Note: the PDK is modified. The flow below ran on IHP SG13G2 with a modified .lib file, in which the cells' delays, pin capacitances and power were randomly rescaled. The results are therefore not those of the original IHP SG13G2. The other PDK files (.lef, .gds, wire RC) are unchanged.

### config.mk
export PLATFORM = ihp-sg13g2
export DESIGN_NAME = mem_port_arbiter
export DESIGN_NICKNAME = d
export VERILOG_FILES = /design/src/rtl/mem_port_arbiter.sv
export SDC_FILE = /design/constraint.sdc
export NUM_CORES = 1
export LEC_CHECK = 0
export CAP_MARGIN = 30
export CORE_MARGIN = 24
export CORE_UTILIZATION = 30
export DETAILED_ROUTE_END_ITERATION = 10
export DONT_BUFFER_PORTS = 1
export GPL_ROUTABILITY_DRIVEN = 0
export LIB_FILES = /design/modified/sg13g2_stdcell_typ_1p20V_25C.lib
export MAX_ROUTING_LAYER = Metal4
export SLEW_MARGIN = 30
export SYNTH_ARGS = -nofsm -noshare
export SYNTH_HDL_FRONTEND = slang
export SYNTH_SLANG_ARGS = --single-unit
### constraint.sdc
create_clock -name clk -period 2.2 [get_ports clk]
set_clock_uncertainty 0.05 [all_clocks]
set_input_delay 0.11 -clock clk [delete_from_list [all_inputs] [get_ports clk]]
set_output_delay 0.11 -clock clk [all_outputs]
set_load 0.02 [all_outputs]
### src/rtl/mem_port_arbiter.sv
// mem_port_arbiter: shares one single-ported synchronous memory between an
// instruction-fetch port (read only) and a data port (read/write). Each port
// owns a one-deep pending buffer; a three-state FSM issues one access at a
// time and returns read data after LAT cycles.
module mem_port_arbiter #(
    parameter int ADDR_W = 17,
    parameter int LAT    = 2
) (
    input  logic              clk,
    input  logic              rstn,
    // instruction-fetch port
    input  logic              i_req,
    input  logic [ADDR_W-1:0] i_addr,
    output logic              i_accepted,
    output logic              i_done,
    output logic [31:0]       i_rdata,
    // data port
    input  logic              d_req,
    input  logic [3:0]        d_we,
    input  logic [ADDR_W-1:0] d_addr,
    input  logic [31:0]       d_wdata,
    output logic              d_accepted,
    output logic              d_done,
    output logic [31:0]       d_rdata,
    // memory port
    output logic              m_en,
    output logic [3:0]        m_we,
    output logic [ADDR_W-1:0] m_addr,
    output logic [31:0]       m_wdata,
    input  logic [31:0]       m_rdata
);

    localparam logic [1:0] S_IDLE  = 2'd0;
    localparam logic [1:0] S_ISSUE = 2'd1;
    localparam logic [1:0] S_WAIT  = 2'd2;

    localparam logic PORT_I = 1'b0;
    localparam logic PORT_D = 1'b1;

    localparam logic [2:0] LAT_C = 3'(LAT);

    logic [1:0]        state_q,      state_d;
    logic [2:0]        cnt_q,        cnt_d;
    logic              last_grant_q, last_grant_d;
    logic              cur_port_q,   cur_port_d;

    logic              ib_valid_q,   ib_valid_d;
    logic [ADDR_W-1:0] ib_addr_q,    ib_addr_d;
    logic              i_busy_q,     i_busy_d;

    logic              db_valid_q,   db_valid_d;
    logic [ADDR_W-1:0] db_addr_q,    db_addr_d;
    logic [3:0]        db_we_q,      db_we_d;
    logic [31:0]       db_wdata_q,   db_wdata_d;
    logic              d_busy_q,     d_busy_d;

    logic              m_en_q,       m_en_d;
    logic [3:0]        m_we_q,       m_we_d;
    logic [ADDR_W-1:0] m_addr_q,     m_addr_d;
    logic [31:0]       m_wdata_q,    m_wdata_d;

    logic              i_acc_q,      i_acc_d;
    logic              d_acc_q,      d_acc_d;
    logic              i_done_q,     i_done_d;
    logic              d_done_q,     d_done_d;
    logic [31:0]       i_rdata_q,    i_rdata_d;
    logic [31:0]       d_rdata_q,    d_rdata_d;

    logic              grant_data;

    // Next-state logic: request capture, arbitration and access sequencing.
    always_comb begin
        // NOTE: every _d starts from its _q (or from zero for pulses) so no
        // path through the case statement can leave a latch behind.
        state_d      = state_q;
        cnt_d        = cnt_q;
        last_grant_d = last_grant_q;
        cur_port_d   = cur_port_q;
        ib_valid_d   = ib_valid_q;
        ib_addr_d    = ib_addr_q;
        i_busy_d     = i_busy_q;
        db_valid_d   = db_valid_q;
        db_addr_d    = db_addr_q;
        db_we_d      = db_we_q;
        db_wdata_d   = db_wdata_q;
        d_busy_d     = d_busy_q;
        m_en_d       = 1'b0;
        m_we_d       = 4'b0000;
        m_addr_d     = '0;
        m_wdata_d    = 32'h0;
        i_acc_d      = 1'b0;
        d_acc_d      = 1'b0;
        i_done_d     = 1'b0;
        d_done_d     = 1'b0;
        i_rdata_d    = i_rdata_q;
        d_rdata_d    = d_rdata_q;
        grant_data   = 1'b0;

        // A port takes a new request only when it has nothing queued or in flight.
        if (i_req && !ib_valid_q && !i_busy_q) begin
            ib_valid_d = 1'b1;
            ib_addr_d  = i_addr;
            i_acc_d    = 1'b1;
        end
        if (d_req && !db_valid_q && !d_busy_q) begin
            db_valid_d = 1'b1;
            db_addr_d  = d_addr;
            db_we_d    = d_we;
            db_wdata_d = d_wdata;
            d_acc_d    = 1'b1;
        end

        case (state_q)
            S_IDLE: begin
                if (ib_valid_q || db_valid_q) begin
                    grant_data = db_valid_q && (!ib_valid_q || last_grant_q == PORT_I);
                    // Only contested grants move the round-robin pointer, so an
                    // uncontested grant never steals the other port's next tie.
                    if (ib_valid_q && db_valid_q) begin
                        last_grant_d = grant_data;
                    end
                    m_en_d  = 1'b1;
                    state_d = S_ISSUE;
                    if (grant_data) begin
                        cur_port_d = PORT_D;
                        db_valid_d = 1'b0;
                        d_busy_d   = 1'b1;
                        m_we_d     = db_we_q;
                        m_addr_d   = db_addr_q;
                        m_wdata_d  = db_wdata_q;
                    end else begin
                        cur_port_d = PORT_I;
                        ib_valid_d = 1'b0;
                        i_busy_d   = 1'b1;
                        m_addr_d   = ib_addr_q;
                    end
                end
            end
            S_ISSUE: begin
                if (m_we_q != 4'b0000) begin
                    // Writes complete the cycle after the memory strobe.
                    state_d  = S_IDLE;
                    d_done_d = 1'b1;
                    d_busy_d = 1'b0;
                end else begin
                    state_d = S_WAIT;
                    cnt_d   = 3'd1;
                end
            end
            S_WAIT: begin
                if (cnt_q == LAT_C) begin
                    state_d = S_IDLE;
                    cnt_d   = 3'd0;
                    if (cur_port_q == PORT_D) begin
                        d_rdata_d = m_rdata;
                        d_done_d  = 1'b1;
                        d_busy_d  = 1'b0;
                    end else begin
                        i_rdata_d = m_rdata;
                        i_done_d  = 1'b1;
                        i_busy_d  = 1'b0;
                    end
                end else begin
                    cnt_d = cnt_q + 3'd1;
                end
            end
            default: state_d = S_IDLE;
        endcase
    end

    // State registers with synchronous active-low reset; reset aborts any access.
    always_ff @(posedge clk) begin
        // NOTE: non-blocking assignments so every register samples pre-edge values.
        if (!rstn) begin
            state_q      <= S_IDLE;
            cnt_q        <= 3'd0;
            last_grant_q <= PORT_I;
            cur_port_q   <= PORT_I;
            ib_valid_q   <= 1'b0;
            ib_addr_q    <= '0;
            i_busy_q     <= 1'b0;
            db_valid_q   <= 1'b0;
            db_addr_q    <= '0;
            db_we_q      <= 4'b0000;
            db_wdata_q   <= 32'h0;
            d_busy_q     <= 1'b0;
            m_en_q       <= 1'b0;
            m_we_q       <= 4'b0000;
            m_addr_q     <= '0;
            m_wdata_q    <= 32'h0;
            i_acc_q      <= 1'b0;
            d_acc_q      <= 1'b0;
            i_done_q     <= 1'b0;
            d_done_q     <= 1'b0;
            i_rdata_q    <= 32'h0;
            d_rdata_q    <= 32'h0;
        end else begin
            state_q      <= state_d;
            cnt_q        <= cnt_d;
            last_grant_q <= last_grant_d;
            cur_port_q   <= cur_port_d;
            ib_valid_q   <= ib_valid_d;
            ib_addr_q    <= ib_addr_d;
            i_busy_q     <= i_busy_d;
            db_valid_q   <= db_valid_d;
            db_addr_q    <= db_addr_d;
            db_we_q      <= db_we_d;
            db_wdata_q   <= db_wdata_d;
            d_busy_q     <= d_busy_d;
            m_en_q       <= m_en_d;
            m_we_q       <= m_we_d;
            m_addr_q     <= m_addr_d;
            m_wdata_q    <= m_wdata_d;
            i_acc_q      <= i_acc_d;
            d_acc_q      <= d_acc_d;
            i_done_q     <= i_done_d;
            d_done_q     <= d_done_d;
            i_rdata_q    <= i_rdata_d;
            d_rdata_q    <= d_rdata_d;
        end
    end

    assign i_accepted = i_acc_q;
    assign i_done     = i_done_q;
    assign i_rdata    = i_rdata_q;
    assign d_accepted = d_acc_q;
    assign d_done     = d_done_q;
    assign d_rdata    = d_rdata_q;
    assign m_en       = m_en_q;
    assign m_we       = m_we_q;
    assign m_addr     = m_addr_q;
    assign m_wdata    = m_wdata_q;

endmodule

### ihp-sg13g2_excerpts/config.mk
# Some lines of ihp-sg13g2/config.mk
# A value set with ?= is a default, which the design's own settings replace.
export DONT_USE_CELLS += \
sg13g2_lgcp_1 \
sg13g2_sighold \
sg13g2_slgcp_1 \
sg13g2_dfrbp_2
export MIN_ROUTING_LAYER    ?= Metal2
export MAX_ROUTING_LAYER    ?= Metal5
### ihp-sg13g2_excerpts/tech.lef
# Some lines of ihp-sg13g2/lef/sg13g2_tech.lef
LAYER Metal1
  TYPE ROUTING ;
  DIRECTION HORIZONTAL ;
  PITCH 0.42 ;
  WIDTH 0.16 ;
END Metal1
LAYER Metal2
  TYPE ROUTING ;
  DIRECTION VERTICAL ;
  PITCH 0.48 ;
  WIDTH 0.20 ;
END Metal2
LAYER Metal3
  TYPE ROUTING ;
  DIRECTION HORIZONTAL ;
  PITCH 0.42 ;
  WIDTH 0.20 ;
END Metal3
LAYER Metal4
  TYPE ROUTING ;
  DIRECTION VERTICAL ;
  PITCH 0.48 ;
  WIDTH 0.20 ;
END Metal4
LAYER Metal5
  TYPE ROUTING ;
  DIRECTION HORIZONTAL ;
  PITCH 0.42 ;
  WIDTH 0.20 ;
END Metal5
# Some lines of ihp-sg13g2/lef/sg13g2_stdcell.lef
SITE CoreSite
  CLASS CORE ;
  SIZE 0.48 BY 3.78 ;
END CoreSite
### ihp-sg13g2_excerpts/setRC.tcl
# Some lines of ihp-sg13g2/setRC.tcl
# kohm/um and pF/um, for estimates until the routed wires are extracted.
set_layer_rc -layer Metal2 -resistance 2.53519E-03 -capacitance 1.69121E-04
set_layer_rc -layer Metal3 -resistance 1.54329E-03 -capacitance 1.82832E-04
set_layer_rc -layer Metal4 -resistance 6.31424E-04 -capacitance 1.66454E-04
set_layer_rc -layer Metal5 -resistance 6.84051E-04 -capacitance 8.57431E-05
set_wire_rc -signal -resistance 2.07259E-03 -capacitance 1.73072E-04
set_wire_rc -clock -resistance 2.48603E-03 -capacitance 1.44812E-04
### ihp-sg13g2_excerpts/modified/cells.lib
/* modified .lib (not the original values) */
/* An excerpt, not the whole library; the values are the modified ones that the flow read. Cells:
   for some kinds of gate, the type with the most instances after synthesis of the first run. Some
   cells of the worst setup path after synthesis of the first run are included. Some of that path's
   arcs have their delay table, with only the index points near the path's slews and loads. Of an
   arc's conditions, only those that set its delay on the path are kept. Further tables are
   examples, with their first few index points only. Everything else is left out. */
/* /design/modified/sg13g2_stdcell_typ_1p20V_25C.lib (modified) */
library (sg13g2_stdcell_typ_1p20V_25C) {
  delay_model : table_lookup;
  capacitive_load_unit (1,pf);
  leakage_power_unit : "1pW";
  time_unit : "1ns";
  voltage_unit : "1V";
  nom_voltage : 1.2;
  power_lut_template (POWER_7x7ds1) {
    variable_1 : input_transition_time;
    variable_2 : total_output_net_capacitance;
  }
  lu_table_template (TIMING_DELAY_7x7ds1) {
    variable_1 : input_net_transition;
    variable_2 : total_output_net_capacitance;
  }
  power_lut_template (passive_POWER_7x1ds1) {
    variable_1 : input_transition_time;
  }
  cell (sg13g2_a21oi_1) {
    area : 9.072;
    cell_leakage_power : 91.5816;
    pin (Y) {
      direction : "output";
      function : "!((A1*A2)+B1)";
      max_capacitance : 0.3;
      timing () {
        related_pin : "A1";
        timing_sense : negative_unate;
        timing_type : combinational;
        cell_rise (TIMING_DELAY_7x7ds1) {
          index_1 ("0.0186, 0.0966");
          index_2 ("0.001, 0.0234, 0.039");
          values ( \
            "0.0300225, 0.11437, 0.171991", \
            "0.0464946, 0.135144, 0.193036" \
          );
        }
      }
      internal_power () {
        related_pin : "B1";
        rise_power (POWER_7x7ds1) {
          index_1 ("0.0186, 0.0966, 0.174");
          index_2 ("0.001, 0.0234, 0.039");
          values ( \
            "0.00149925, 0.00179838, 0.00177079", \
            "0.00145951, 0.00163201, 0.00166412", \
            "0.00156246, 0.00158083, 0.00162061" \
          );
        }
      }
    }
    pin (A1) {
      direction : "input";
      capacitance : 0.00280295;
    }
    pin (A2) {
      direction : "input";
      capacitance : 0.00283603;
    }
    pin (B1) {
      direction : "input";
      capacitance : 0.00267681;
    }
  }
  cell (sg13g2_and2_1) {
    area : 9.072;
    cell_leakage_power : 115.592;
    pin (X) {
      direction : "output";
      function : "(A*B)";
      max_capacitance : 0.3;
      timing () {
        related_pin : "A";
        timing_sense : positive_unate;
        timing_type : combinational;
        cell_rise (TIMING_DELAY_7x7ds1) {
          index_1 ("0.0186, 0.0966, 0.174");
          index_2 ("0.001, 0.0234");
          values ( \
            "0.0596677, 0.121574", \
            "0.0886385, 0.151421", \
            "0.10765, 0.171176" \
          );
        }
      }
    }
    pin (A) {
      direction : "input";
      capacitance : 0.00266969;
    }
    pin (B) {
      direction : "input";
      capacitance : 0.00266293;
    }
  }
  cell (sg13g2_buf_1) {
    area : 7.2576;
    cell_leakage_power : 129.071;
    pin (X) {
      direction : "output";
      function : "A";
      max_capacitance : 0.3;
    }
    pin (A) {
      direction : "input";
      capacitance : 0.00226339;
    }
  }
  cell (sg13g2_buf_4) {
    area : 14.5152;
    pin (X) {
      direction : "output";
      function : "A";
      max_capacitance : 1.2;
      timing () {
        related_pin : "A";
        timing_sense : positive_unate;
        timing_type : combinational;
        cell_fall (TIMING_DELAY_7x7ds1) {
          index_1 ("0.0186, 0.0966, 0.174");
          index_2 ("0.001, 0.0936");
          values ( \
            "0.040589, 0.0823199", \
            "0.0648993, 0.107286", \
            "0.0809413, 0.124684" \
          );
        }
      }
    }
    pin (A) {
      direction : "input";
      capacitance : 0.00370215;
    }
  }
  cell (sg13g2_buf_8) {
    area : 23.5872;
    pin (X) {
      direction : "output";
      function : "A";
      max_capacitance : 2.4;
      timing () {
        related_pin : "A";
        timing_sense : positive_unate;
        timing_type : combinational;
        cell_fall (TIMING_DELAY_7x7ds1) {
          index_1 ("0.0186, 0.0966");
          index_2 ("0.001, 0.1872");
          values ( \
            "0.0409765, 0.0835796", \
            "0.0651287, 0.108518" \
          );
        }
      }
    }
    pin (A) {
      direction : "input";
      capacitance : 0.00856578;
    }
  }
  cell (sg13g2_dfrbpq_1) {
    area : 48.9888;
    cell_leakage_power : 393.097;
    pin (Q) {
      direction : "output";
      function : "IQ";
      max_capacitance : 0.3;
      timing () {
        related_pin : "CLK";
        timing_sense : non_unate;
        timing_type : rising_edge;
        cell_fall (TIMING_DELAY_7x7ds1) {
          index_1 ("0.0186, 0.0966");
          index_2 ("0.001, 0.0234");
          values ( \
            "0.152742, 0.207027", \
            "0.189975, 0.244384" \
          );
        }
      }
    }
    pin (CLK) {
      direction : "input";
      capacitance : 0.00329592;
      internal_power () {
        rise_power (passive_POWER_7x1ds1) {
          index_1 ("0.0186, 0.0966, 0.174");
          values ( \
            "0.00729089, 0.00703593, 0.00705335" \
          );
        }
      }
    }
    pin (D) {
      direction : "input";
      capacitance : 0.00168935;
    }
    pin (RESET_B) {
      direction : "input";
      capacitance : 0.00605313;
    }
    ff (IQ,IQN) {
      clear : "RESET_B'";
      clocked_on : "CLK";
      next_state : "D";
    }
  }
  cell (sg13g2_inv_1) {
    area : 5.4432;
    cell_leakage_power : 58.593;
    pin (Y) {
      direction : "output";
      function : "!(A)";
      max_capacitance : 0.3;
      timing () {
        related_pin : "A";
        timing_sense : negative_unate;
        timing_type : combinational;
        cell_rise (TIMING_DELAY_7x7ds1) {
          index_1 ("0.0186, 0.0966, 0.174");
          index_2 ("0.001, 0.0234");
          values ( \
            "0.0133671, 0.055183", \
            "0.0258917, 0.0827964", \
            "0.0321485, 0.10467" \
          );
        }
      }
    }
    pin (A) {
      direction : "input";
      capacitance : 0.00312552;
    }
  }
  cell (sg13g2_nand2_1) {
    area : 7.2576;
    cell_leakage_power : 101.557;
    pin (Y) {
      direction : "output";
      function : "!(A*B)";
      max_capacitance : 0.3;
      internal_power () {
        related_pin : "B";
        rise_power (POWER_7x7ds1) {
          index_1 ("0.0186, 0.0966, 0.174");
          index_2 ("0.001, 0.0234");
          values ( \
            "0.00212915, 0.00229019", \
            "0.00196264, 0.0021416", \
            "0.00208962, 0.00207429" \
          );
        }
      }
    }
    pin (A) {
      direction : "input";
      capacitance : 0.00256848;
    }
    pin (B) {
      direction : "input";
      capacitance : 0.00265053;
    }
  }
  cell (sg13g2_nand2b_2) {
    area : 14.5152;
    pin (Y) {
      direction : "output";
      function : "!(!A_N*B)";
      max_capacitance : 0.6;
      timing () {
        related_pin : "A_N";
        timing_sense : positive_unate;
        timing_type : combinational;
        cell_fall (TIMING_DELAY_7x7ds1) {
          index_1 ("0.0186, 0.0966");
          index_2 ("0.001, 0.0468, 0.078");
          values ( \
            "0.0749501, 0.167527, 0.226927", \
            "0.108924, 0.201702, 0.261178" \
          );
        }
      }
    }
    pin (A_N) {
      direction : "input";
      capacitance : 0.00195772;
    }
    pin (B) {
      direction : "input";
      capacitance : 0.00499794;
    }
  }
  cell (sg13g2_nand3_1) {
    area : 9.072;
    pin (Y) {
      direction : "output";
      function : "!(A*B*C)";
      max_capacitance : 0.3;
      timing () {
        related_pin : "C";
        timing_sense : negative_unate;
        timing_type : combinational;
        cell_rise (TIMING_DELAY_7x7ds1) {
          index_1 ("0.0186, 0.0966");
          index_2 ("0.001, 0.0234");
          values ( \
            "0.0279341, 0.0853457", \
            "0.0549607, 0.124237" \
          );
        }
      }
    }
    pin (A) {
      direction : "input";
      capacitance : 0.002563;
    }
    pin (B) {
      direction : "input";
      capacitance : 0.00267845;
    }
    pin (C) {
      direction : "input";
      capacitance : 0.00265146;
    }
  }
  cell (sg13g2_nor2b_1) {
    area : 9.072;
    cell_leakage_power : 165.428;
    pin (Y) {
      direction : "output";
      function : "!(A+!B_N)";
      max_capacitance : 0.3;
      timing () {
        related_pin : "A";
        timing_sense : negative_unate;
        timing_type : combinational;
        cell_rise (TIMING_DELAY_7x7ds1) {
          index_1 ("0.0186, 0.0966");
          index_2 ("0.001, 0.0234, 0.039");
          values ( \
            "0.0268447, 0.127747, 0.196275", \
            "0.0442731, 0.154554, 0.223169" \
          );
        }
      }
    }
    pin (A) {
      direction : "input";
      capacitance : 0.00274807;
    }
    pin (B_N) {
      direction : "input";
      capacitance : 0.00212997;
    }
  }
  cell (sg13g2_o21ai_1) {
    area : 9.072;
    cell_leakage_power : 84.8488;
    pin (Y) {
      direction : "output";
      function : "!((A1+A2)*B1)";
      max_capacitance : 0.3;
      timing () {
        related_pin : "B1";
        timing_sense : negative_unate;
        timing_type : combinational;
        when : "(!A1 * A2)";
        cell_fall (TIMING_DELAY_7x7ds1) {
          index_1 ("0.0186, 0.0966");
          index_2 ("0.001, 0.0234");
          values ( \
            "0.0195408, 0.0802694", \
            "0.032844, 0.105539" \
          );
        }
      }
    }
    pin (A1) {
      direction : "input";
      capacitance : 0.00306811;
    }
    pin (A2) {
      direction : "input";
      capacitance : 0.00303995;
    }
    pin (B1) {
      direction : "input";
      capacitance : 0.00292076;
    }
  }
  cell (sg13g2_or4_1) {
    area : 14.5152;
    cell_leakage_power : 109.216;
    pin (X) {
      direction : "output";
      function : "(A+B+C+D)";
      max_capacitance : 0.3;
      timing () {
        related_pin : "C";
        timing_sense : positive_unate;
        timing_type : combinational;
        cell_fall (TIMING_DELAY_7x7ds1) {
          index_1 ("0.0186, 0.0966");
          index_2 ("0.001, 0.0234");
          values ( \
            "0.154601, 0.235176", \
            "0.178434, 0.259603" \
          );
        }
      }
    }
    pin (A) {
      direction : "input";
      capacitance : 0.00232906;
    }
    pin (B) {
      direction : "input";
      capacitance : 0.00224744;
    }
    pin (C) {
      direction : "input";
      capacitance : 0.00221795;
    }
    pin (D) {
      direction : "input";
      capacitance : 0.00214406;
    }
  }
  cell (sg13g2_tiehi) {
    area : 7.2576;
    cell_leakage_power : 37.743;
    pin (L_HI) {
      direction : "output";
      function : "1";
    }
  }
  cell (sg13g2_xnor2_1) {
    area : 14.5152;
    cell_leakage_power : 151.918;
    pin (Y) {
      direction : "output";
      function : "!(A^B)";
      max_capacitance : 0.3;
      timing () {
        related_pin : "A";
        timing_sense : non_unate;
        timing_type : combinational;
        cell_rise (TIMING_DELAY_7x7ds1) {
          index_1 ("0.0186, 0.0966, 0.174");
          index_2 ("0.001, 0.0234, 0.039");
          values ( \
            "0.0359014, 0.123034, 0.182389", \
            "0.0540789, 0.144265, 0.20386", \
            "0.0653712, 0.162602, 0.222712" \
          );
        }
      }
    }
    pin (A) {
      direction : "input";
      capacitance : 0.00455365;
    }
    pin (B) {
      direction : "input";
      capacitance : 0.00412153;
    }
  }
}
The following results are with the modified .lib, not the original.
# == Word level (Yosys, flattened, before mapping) ==
# Index checks and enable logic that the tools add are counted.
# totals
n_memories,0
register_bits,203
ramBits,0
latchBits,0
rom_bits,0
# op_classes
magnitude_cmp,0
add_sub_neg,1
shifts,0
n_eq_ne,11
muxes,36
n_reduce_logical,29
div_mod_pow,0
bitwise_logic,2
n_mul,0
# op_table
op,count
1-bit 2-to-1 mux,25
17-bit 2-to-1 mux,1
2-bit != test (second input constant),8
3-bit AND reduction,5
2-bit AND reduction,4
1-bit logical AND,6
2-bit 2-to-1 mux,3
3-bit 2-to-1 mux,2
2-bit case mux with 3 select lines,1
3-bit case mux with 2 select lines,1
6-bit AND reduction,1
5-bit AND reduction,1
1-bit zero test,4
1-bit case mux with 2 select lines,2
4-bit AND reduction,1
2-bit nonzero test,2
4-bit nonzero test,1
3-bit by 1-bit adder with 3-bit output (second input constant),1
3-bit by 2-bit equality test with 1-bit output (second input constant),1
1-bit case mux with 3 select lines,1
3-bit nonzero test,1
2-bit by 1-bit equality test with 1-bit output (second input constant),1
2-bit equality test (second input constant),1
2-bit zero test,1
other kinds (2),4

# == Longest topological paths before layout ==
# Gate-level depths: netlist of the first run.
# logic_depth
depth_word,7
mapped_depth,7

# == Worst setup path after synthesis of the first run ==
# No wires, ideal clock.
# synth_timing
path_kind,register to register
start,register state_q[0]
end,register i_rdata_q[15] (netlist: i_rdata[15])
setup_ns,0.116
n_path_buf,3
stages_incl_launch_ff,8
synth_period_minus_slack_ns,0.851
t_required_ns,2.034
path_slack_ns,1.349
arrival_ns,0.684
path_cell_list,dfrbpq_1 nand2b_2 or4_1 buf_4 buf_8 buf_16 nand3_1 o21ai_1
# synth_between
elab_chain_cells,2
# synth_lines
item,line_no,source
"start, declared",42,"logic [1:0] state_q, state_d;"
"start signal, assigned",198,state_q <= state_d;
2-bit equality test,113,case (state_q)
3-bit AND reduction (no line),--,
"end signal, assigned",218,i_rdata_q <= i_rdata_d;
"end, declared",66,"logic [31:0] i_rdata_q, i_rdata_d;"
# Every way passes these cells.
# A chain may end at the register's enable or synchronous reset.

# == Worst setup path in the final report of the first run ==
# layout_timing
start,register state_q[0]
end,register i_rdata_q[20] (netlist: i_rdata[20])
# Same word-level chain as after synthesis.

# == Cells and area after synthesis of the first run, for the excerpt's cell types ==
# synth_cells_by_type
cell,count,area_um2
dfrbpq_1,203,9944.7
nand2_1,175,1270.1
a21oi_1,127,1152.1
and2_1,39,353.8
o21ai_1,38,344.7
nand3_1,36,326.6
buf_1,23,166.9
buf_4,12,174.2
buf_8,9,212.3
nor2b_1,8,72.6
inv_1,6,32.7
nand2b_2,1,14.5
or4_1,1,14.5
xnor2_1,1,14.5
tiehi,1,7.3
other types (13),138,1324.5
all cells,818,15426.0

# == Worst setup path after synthesis of the first run, arc by arc ==
# No wires, ideal clock.
# synth_path_start
path_kind,register to register
launch_clk_at_ns,0.0000
# synth_path_arcs
cell,arc,edge_in_out,input_transition_ns,load_cap_pF,cell_delay_ns,t_out_ns
dfrbpq_1,CLK->Q,rise->fall,0.0000,0.0173,0.1833,0.1833
nand2b_2,A_N->Y,fall->fall,0.0606,0.0129,0.1173,0.3006
or4_1,C->X,fall->fall,0.0559,0.0036,0.1752,0.4758
buf_4,A->X,fall->fall,0.0408,0.0155,0.0541,0.5299
buf_8,A->X,fall->fall,0.0180,0.0573,0.0537,0.5835
buf_16,A->X,fall->fall,0.0239,0.0254,0.0455,0.6290
nand3_1,C->Y,fall->rise,0.0136,0.0030,0.0313,0.6603
o21ai_1,B1->Y,rise->fall,0.0336,0.0017,0.0241,0.6844
# synth_capture
arrival_ns,0.6844
t_required_ns,2.0335
path_slack_ns,1.3492

The following results are with the modified .lib, not the original.
==> run metrics, run 1 <==
Worst Hold Endpoint cnt_q[0]$_SDFFE_PN0P_; power share of the clock group 40.5%; final hold vios 0; DRT antenna net count 0; Post-CTS Resized 0; DIE WIDTH between 200 and 300 um; net load switching power between 0.0015 and 0.002 W; die area 0.07549 mm^2; Seq cells post-synth ~200; required time worst endpoint 2220 ps; Vias/cell about 5.4; worst vdd ir 4530 uV; setup violators final 0; setup TNS 0 ps; Internal Pwr Total 0.005531 W; clk slew on worst S/H paths 20 ps; Logic pwr share 9.3%; Worst slew margin a little over four fifths; max-fanout violation count 0; CTS tree built; Worst EP arrival 1480 ps; WL/cell 29.48 um; reg2reg start state_q[0]$_SDFFE_PN0P_; Synth area leaders dfrbpq_1 64%, nand2_1 8.2%, a21oi_1 7.5%; Pins Over Slew Limit 0; tap cells 0; TritonCTS Buffers 31; Initial Util 30.53%; Worst Hold Launch rstn; Yosys top cell by area dfrbpq_1; share of cells above drive strength 1 3.122%; FP Rows between 50 and 60; min Tclk post-route between 1000 and 1500 ps; outcome complete, no violations; Worst-Skew Late Latency roughly 190 ps; Syn-to-layout area delta 29.63%; port bufs 0; total design power just over 0.007 W; sw frac 22.62%; GRT Util Overall under 10%; fmax a little under 0.7 GHz; WL final ~35 mm; Layout fillers between 3000 and 4000; hold depth 2; Sink Count a little over 200; CTS Buffer Depth 3; DP HPWL 25.97 mm; most common flop cell mapped by yosys dfrbpq_1; GRT overflow 0; CTS H-tree lvls 2; HP Class in -> reg; fin crit share 66.37%; Max Cap Viol 0; Reg2Reg Depth 8; CTS Root Cell buf_8; first-pass GRT wire length 51.26 mm; power per cell area around 360 mW/mm^2; Worst Setup End Kind flip-flop; pre-CTS setup slack approximately 1000 ps; r2r setup slk 740 ps; initial antenna violation count 0; DRC viols 0; core area 0.05053 mm^2; CP Max Fanout 8; Ys Warns 1; worst r2r dst i_rdata[20]$_SDFFE_PN0P_; DR iter-0 viols 316; Layout Nets 1290; post-route setup slack 739.9 ps; non-filler cells, final 1185; Synth Instances 818; post-synth cell types 28; Seq pwr share 50.2%; Vert. Die Dim 274.8 um; register area share after synthesis 64.47%; vias in the first global route around 6600; Final Util 39.58%; length of the first detailed-routing pass in iterations 4; RSZ-0062 raised after global routing false; Avg Cell Area, Syn between 15 and 20 um^2; commonest cells after routing, fill and taps aside 203 x dfrbpq_1, 203 x tiehi, 175 x nand2_1; num ports 228; crit path launch state_q[0]$_SDFFE_PN0P_; Crit Path Class reg -> reg; startpoint type of the worst setup path flip-flop; placed cells 1027; Leak Pwr 1399 nW; Syn Std Cell Area 0.01543 mm^2; routed via count 6368; Worst Tran Pin Value 402.2 ps; top cell type's share of synthesized area ~64%; largest net degree at the start of global routing 34; # diodes 0
==> sequential cells by signal, summed over array words and instances (netlist names), 2 cells and up <==
signal and flops:
cnt_q 3, d_rdata 32, db_addr_q 17, db_wdata_q 32
db_we_q 4, i_rdata 32, ib_addr_q 17, m_addr 17
m_wdata 32, m_we 4, state_q 2
==> logic make-up (layout without fill, tap and decap cells) <==
family,count (synthesis),count (layout),share of synthesized area (%)
flops,203,203,64.47
simple gates,375,375,20.18
compound gates,168,168,9.962
other cells,1,203,0.04705
buf+inv,69,234,5.152
xor+xnor,2,2,0.1882
==> worst max-delay path by stage <==
stage          slack (ps)  depth (start not counted)                     endpoint
2_1_floorplan        1350                          7     i_rdata[15]$_SDFFE_PN0P_
3_3_place_gp         1060                          8  db_wdata_q[26]$_SDFFE_PN0P_
3_5_place_dp          990                          8     d_rdata[15]$_SDFFE_PN0P_
4_1_cts               750                          8     i_rdata[20]$_SDFFE_PN0P_
5_1_grt               670                          8     i_rdata[20]$_SDFFE_PN0P_
6_report              740                          8     i_rdata[20]$_SDFFE_PN0P_
==> layer usage <==
layer / wire (um) / part of all wire, % / vias up / global-route usage [%]
Metal4: 452 / 1.3 / 0 / 0
Metal5: 0 / 0 / - / -
Metal3: 14500 / 41 / 72 / 8.775
Metal2: 19990 / 57 / 2936 / 15.49
Metal1: - / - / 3360 / -
==> critical path, cell delays in order (launching register included) <==
cell and delay, ps:
dfrbpq_1 210, nand2b_2 140, or4_1 190, buf_1 100, buf_1 100, nand3_1 50, dlygate4sd3_1 240, o21ai_1 30
dlygate4sd3_1 240
==> cell type report <==
class	instances	area, um^2	share of cell area (%)
Tie cell	203	1473	7.368
Inverter	6	32.66	0.1633
Clock buffer	34	1433	7.168
Timing Repair Buffer	194	2433	12.17
Sequential cell	203	9945	49.73
Multi-Input combinational cell	545	4679	23.40
==> synth_stat cells, drive strengths merged (2+ instances only) <==
cell      n
nand3    36
nor4      3
nand2   175
and2     39
o21ai    38
buf      63
nor2      5
a21o      2
inv       6
and3      2
nand2b  104
a21oi   127
dfrbpq  203
nor2b     8
==> per-stage QoR <==
stage          hold slack [ps]  instance area [um^2]
5_1_grt                  22.36                 20000
6_report                 28.74                 20000
3_5_place_dp             147.9                 16640
3_3_place_gp             145.5                 16640
2_1_floorplan            143.2                 16890
4_1_cts                  21.56                 19920
==> power by group through the flow <==
| stage | Clock [W] | Sequential, W | Combinational (W) |
|---|---|---|---|
| 4_1_cts | 0.00295 | 0.00359 | 0.000660 |
| 5_1_grt | 0.00309 | 0.00361 | 0.000749 |
| 3_3_place_gp | 0 | 0.00361 | 0.000521 |
| 2_1_floorplan | 0 | 0.00357 | 0.000456 |
| 6_report | 0.00289 | 0.00359 | 0.000666 |
| 3_5_place_dp | 0 | 0.00361 | 0.000530 |
==> timing repair <==
action	CTS	global route
hold endpoints to repair	140	0
hold buffers	113	0
setup buffers	0	0
Power figures use the tool's default switching activity.
==> run 2: changes to the inputs <==
Clock period 2.2 ns to 1.35 ns, I/O delays scaled along.
The following results are with the modified .lib, not the original.
==> run metrics, run 2 (synthesized netlist as in run 1, its figures left out) <==
RSZ-0062 raised after global routing false (unchanged); final hold slack -5.524 ps (was 28.74 ps); startpoint type of the worst setup path flip-flop (unchanged); TritonCTS Buffers 31 (unchanged); share of cells above drive strength 1 3.766% (was 3.122%); port bufs 0 (unchanged); critical path's slowest cell dlygate4sd3_1 (unchanged); clk slew on worst S/H paths 20 ps (about the same); Worst EP arrival 1230 ps (was 1480 ps); Worst Setup End Kind flip-flop (unchanged); HP Class in -> reg (unchanged); Pins Over Slew Limit 0 (unchanged); worst vdd ir 10900 uV (was 4530 uV); DRT antenna net count 0 (unchanged); WL final 34.16 mm (was 34.94 mm); failing checks negative hold slack; DR iter-0 viols 329 (was 316); Crit Path Class reg -> reg (unchanged); pre-CTS setup slack 211.0 ps (was 985.0 ps); slowest stage delay, CP 240 ps (about the same); core area 0.05053 mm^2 (unchanged); Layout Nets 1300 (was 1290); routed via count 6412 (was 6368); max-fanout violation count 0 (unchanged); tap cells 0 (unchanged); FP Rows 59 (unchanged); required time worst endpoint 1360 ps (was 2220 ps); Vias/cell 5.366 (was 5.374); fin crit share 90.38% (was 66.37%); fmax 0.8196 GHz (was 0.6849 GHz); min Tclk post-route 1220 ps (was 1460 ps); length of the first detailed-routing pass in iterations 4 (unchanged); setup violators final 0 (unchanged); CTS Root Cell buf_8 (unchanged); setup TNS 0 ps (unchanged); post-route setup slack 129.9 ps (was 739.9 ps); vias in the first global route 6786 (was 6641); Initial Util 30.53% (unchanged); Max Cap Viol 0 (unchanged); CP Max Fanout 8 (unchanged); GRT overflow 0 (unchanged); crit-path cells nand2b_2 -> or4_1 -> buf_4 -> buf_2 -> buf_1 -> nand3_1 -> o21ai_1 -> dlygate4sd3_1 (was nand2b_2 -> or4_1 -> buf_1 -> buf_1 -> nand3_1 -> dlygate4sd3_1 -> o21ai_1 -> dlygate4sd3_1); largest net degree at the start of global routing 69 (was 34); GRT Util Overall 8.037% (was 8.146%); Sink Count 203 (unchanged); first-pass GRT wire length 51.11 mm (was 51.26 mm); DIE WIDTH 274.8 um (unchanged); num ports 228 (unchanged); CTS H-tree lvls 2 (unchanged); power per cell area 580.6 mW/mm^2 (was 357.5 mW/mm^2); final hold vios 4 (was 0); Worst Tran Pin Value 191.0 ps (was 402.2 ps); Post-CTS Resized 0 (unchanged); Syn-to-layout area delta 30.20% (was 29.63%); die area 0.07549 mm^2 (unchanged); Worst slew margin 92.38% (was 83.96%); initial antenna violation count 0 (unchanged); CTS tree built (unchanged); DP HPWL 25.78 mm (was 25.97 mm); WL/cell 28.59 um (was 29.48 um); Leak Pwr 1399 nW (about the same); Vert. Die Dim 274.8 um (unchanged); outcome complete, but fails checks (was complete, no violations); DRC viols 0 (unchanged); Layout fillers 3065 (was 3066); commonest cells after routing, fill and taps aside 203 x dfrbpq_1, 203 x tiehi, 175 x nand2_1 (unchanged); CTS Buffer Depth 3 (unchanged); Worst-Skew Late Latency 180 ps (was 190 ps); # diodes 0 (unchanged)
==> run 2: cell types whose count changed in the layout (fill, tap and decap cells not counted) <==
cell	change
dlygate4sd3_1	-2
buf_2	+6
buf_4	+1
buf_8	+1
buf_1	+4
==> run 2: metal layers <==
metal,up-vias,global-route usage (%),wire length (um)
Metal1,3387,-,-
Metal2,2937,15.21,19290
Metal3,88,8.686,14090
Metal4,0,0.03944,783
Metal5,-,-,0
==> run 2: what timing repair did <==
item / in CTS / in global routing
hold buffers: 111 / 0
endpoints found under the hold margin: 143 / 0
endpoints found under the setup margin: 0 / 2
setup buffers: 0 / 3
==> run 2: metrics by stage <==
stage | total power (W) | std cells | utilization, % | cell area, um^2
after floorplan | 0.006561 | 1020 | - | 16890
after global placement | 0.006750 | 1036 | 33.11 | 16730
after detailed placement | 0.006770 | 1036 | 33.11 | 16730
after CTS | 0.01175 | 1181 | 39.54 | 19980
after global routing | 0.01214 | 1195 | 39.75 | 20090
final | 0.01166 | 1195 | 39.75 | 20090
==> run 2: critical path: cells and delay by family (launching register included) <==
kind,cells,cell delay [ps]
buf+inv,4,450
simple gates,3,360
flops,1,210
compound gates,1,30
==> run 2: final timing paths <==
kind	from	end	slack, ps	depth (start not counted)
max reg2reg	state_q[0]$_SDFFE_PN0P_	i_rdata[28]$_SDFFE_PN0P_	130	8
max	state_q[0]$_SDFFE_PN0P_	i_rdata[28]$_SDFFE_PN0P_	130	8
min	rstn	db_wdata_q[0]$_SDFFE_PN0P_	-6	2
min reg2reg	db_wdata_q[29]$_SDFFE_PN0P_	m_wdata[29]$_SDFF_PN0_	210	1
==> run 2: power by group <==
group | switching [W] | internal (W) | total (W)
Combinational | 0.000576 | 0.000525 | 0.00110
Sequential | 0.000166 | 0.00569 | 0.00585
Clock | 0.00189 | 0.00282 | 0.00471
Total | 0.00263 | 0.00903 | 0.0117
==> run 2: area by class of cell <==
cell class	count	area, um^2	share of cell area, %
Tie cell	203	1473	7.335
Inverter	6	32.66	0.1626
Clock buffer	34	1433	7.136
Timing Repair Buffer	204	2522	12.56
Sequential cell	203	9945	49.51
Multi-Input combinational cell	545	4679	23.30
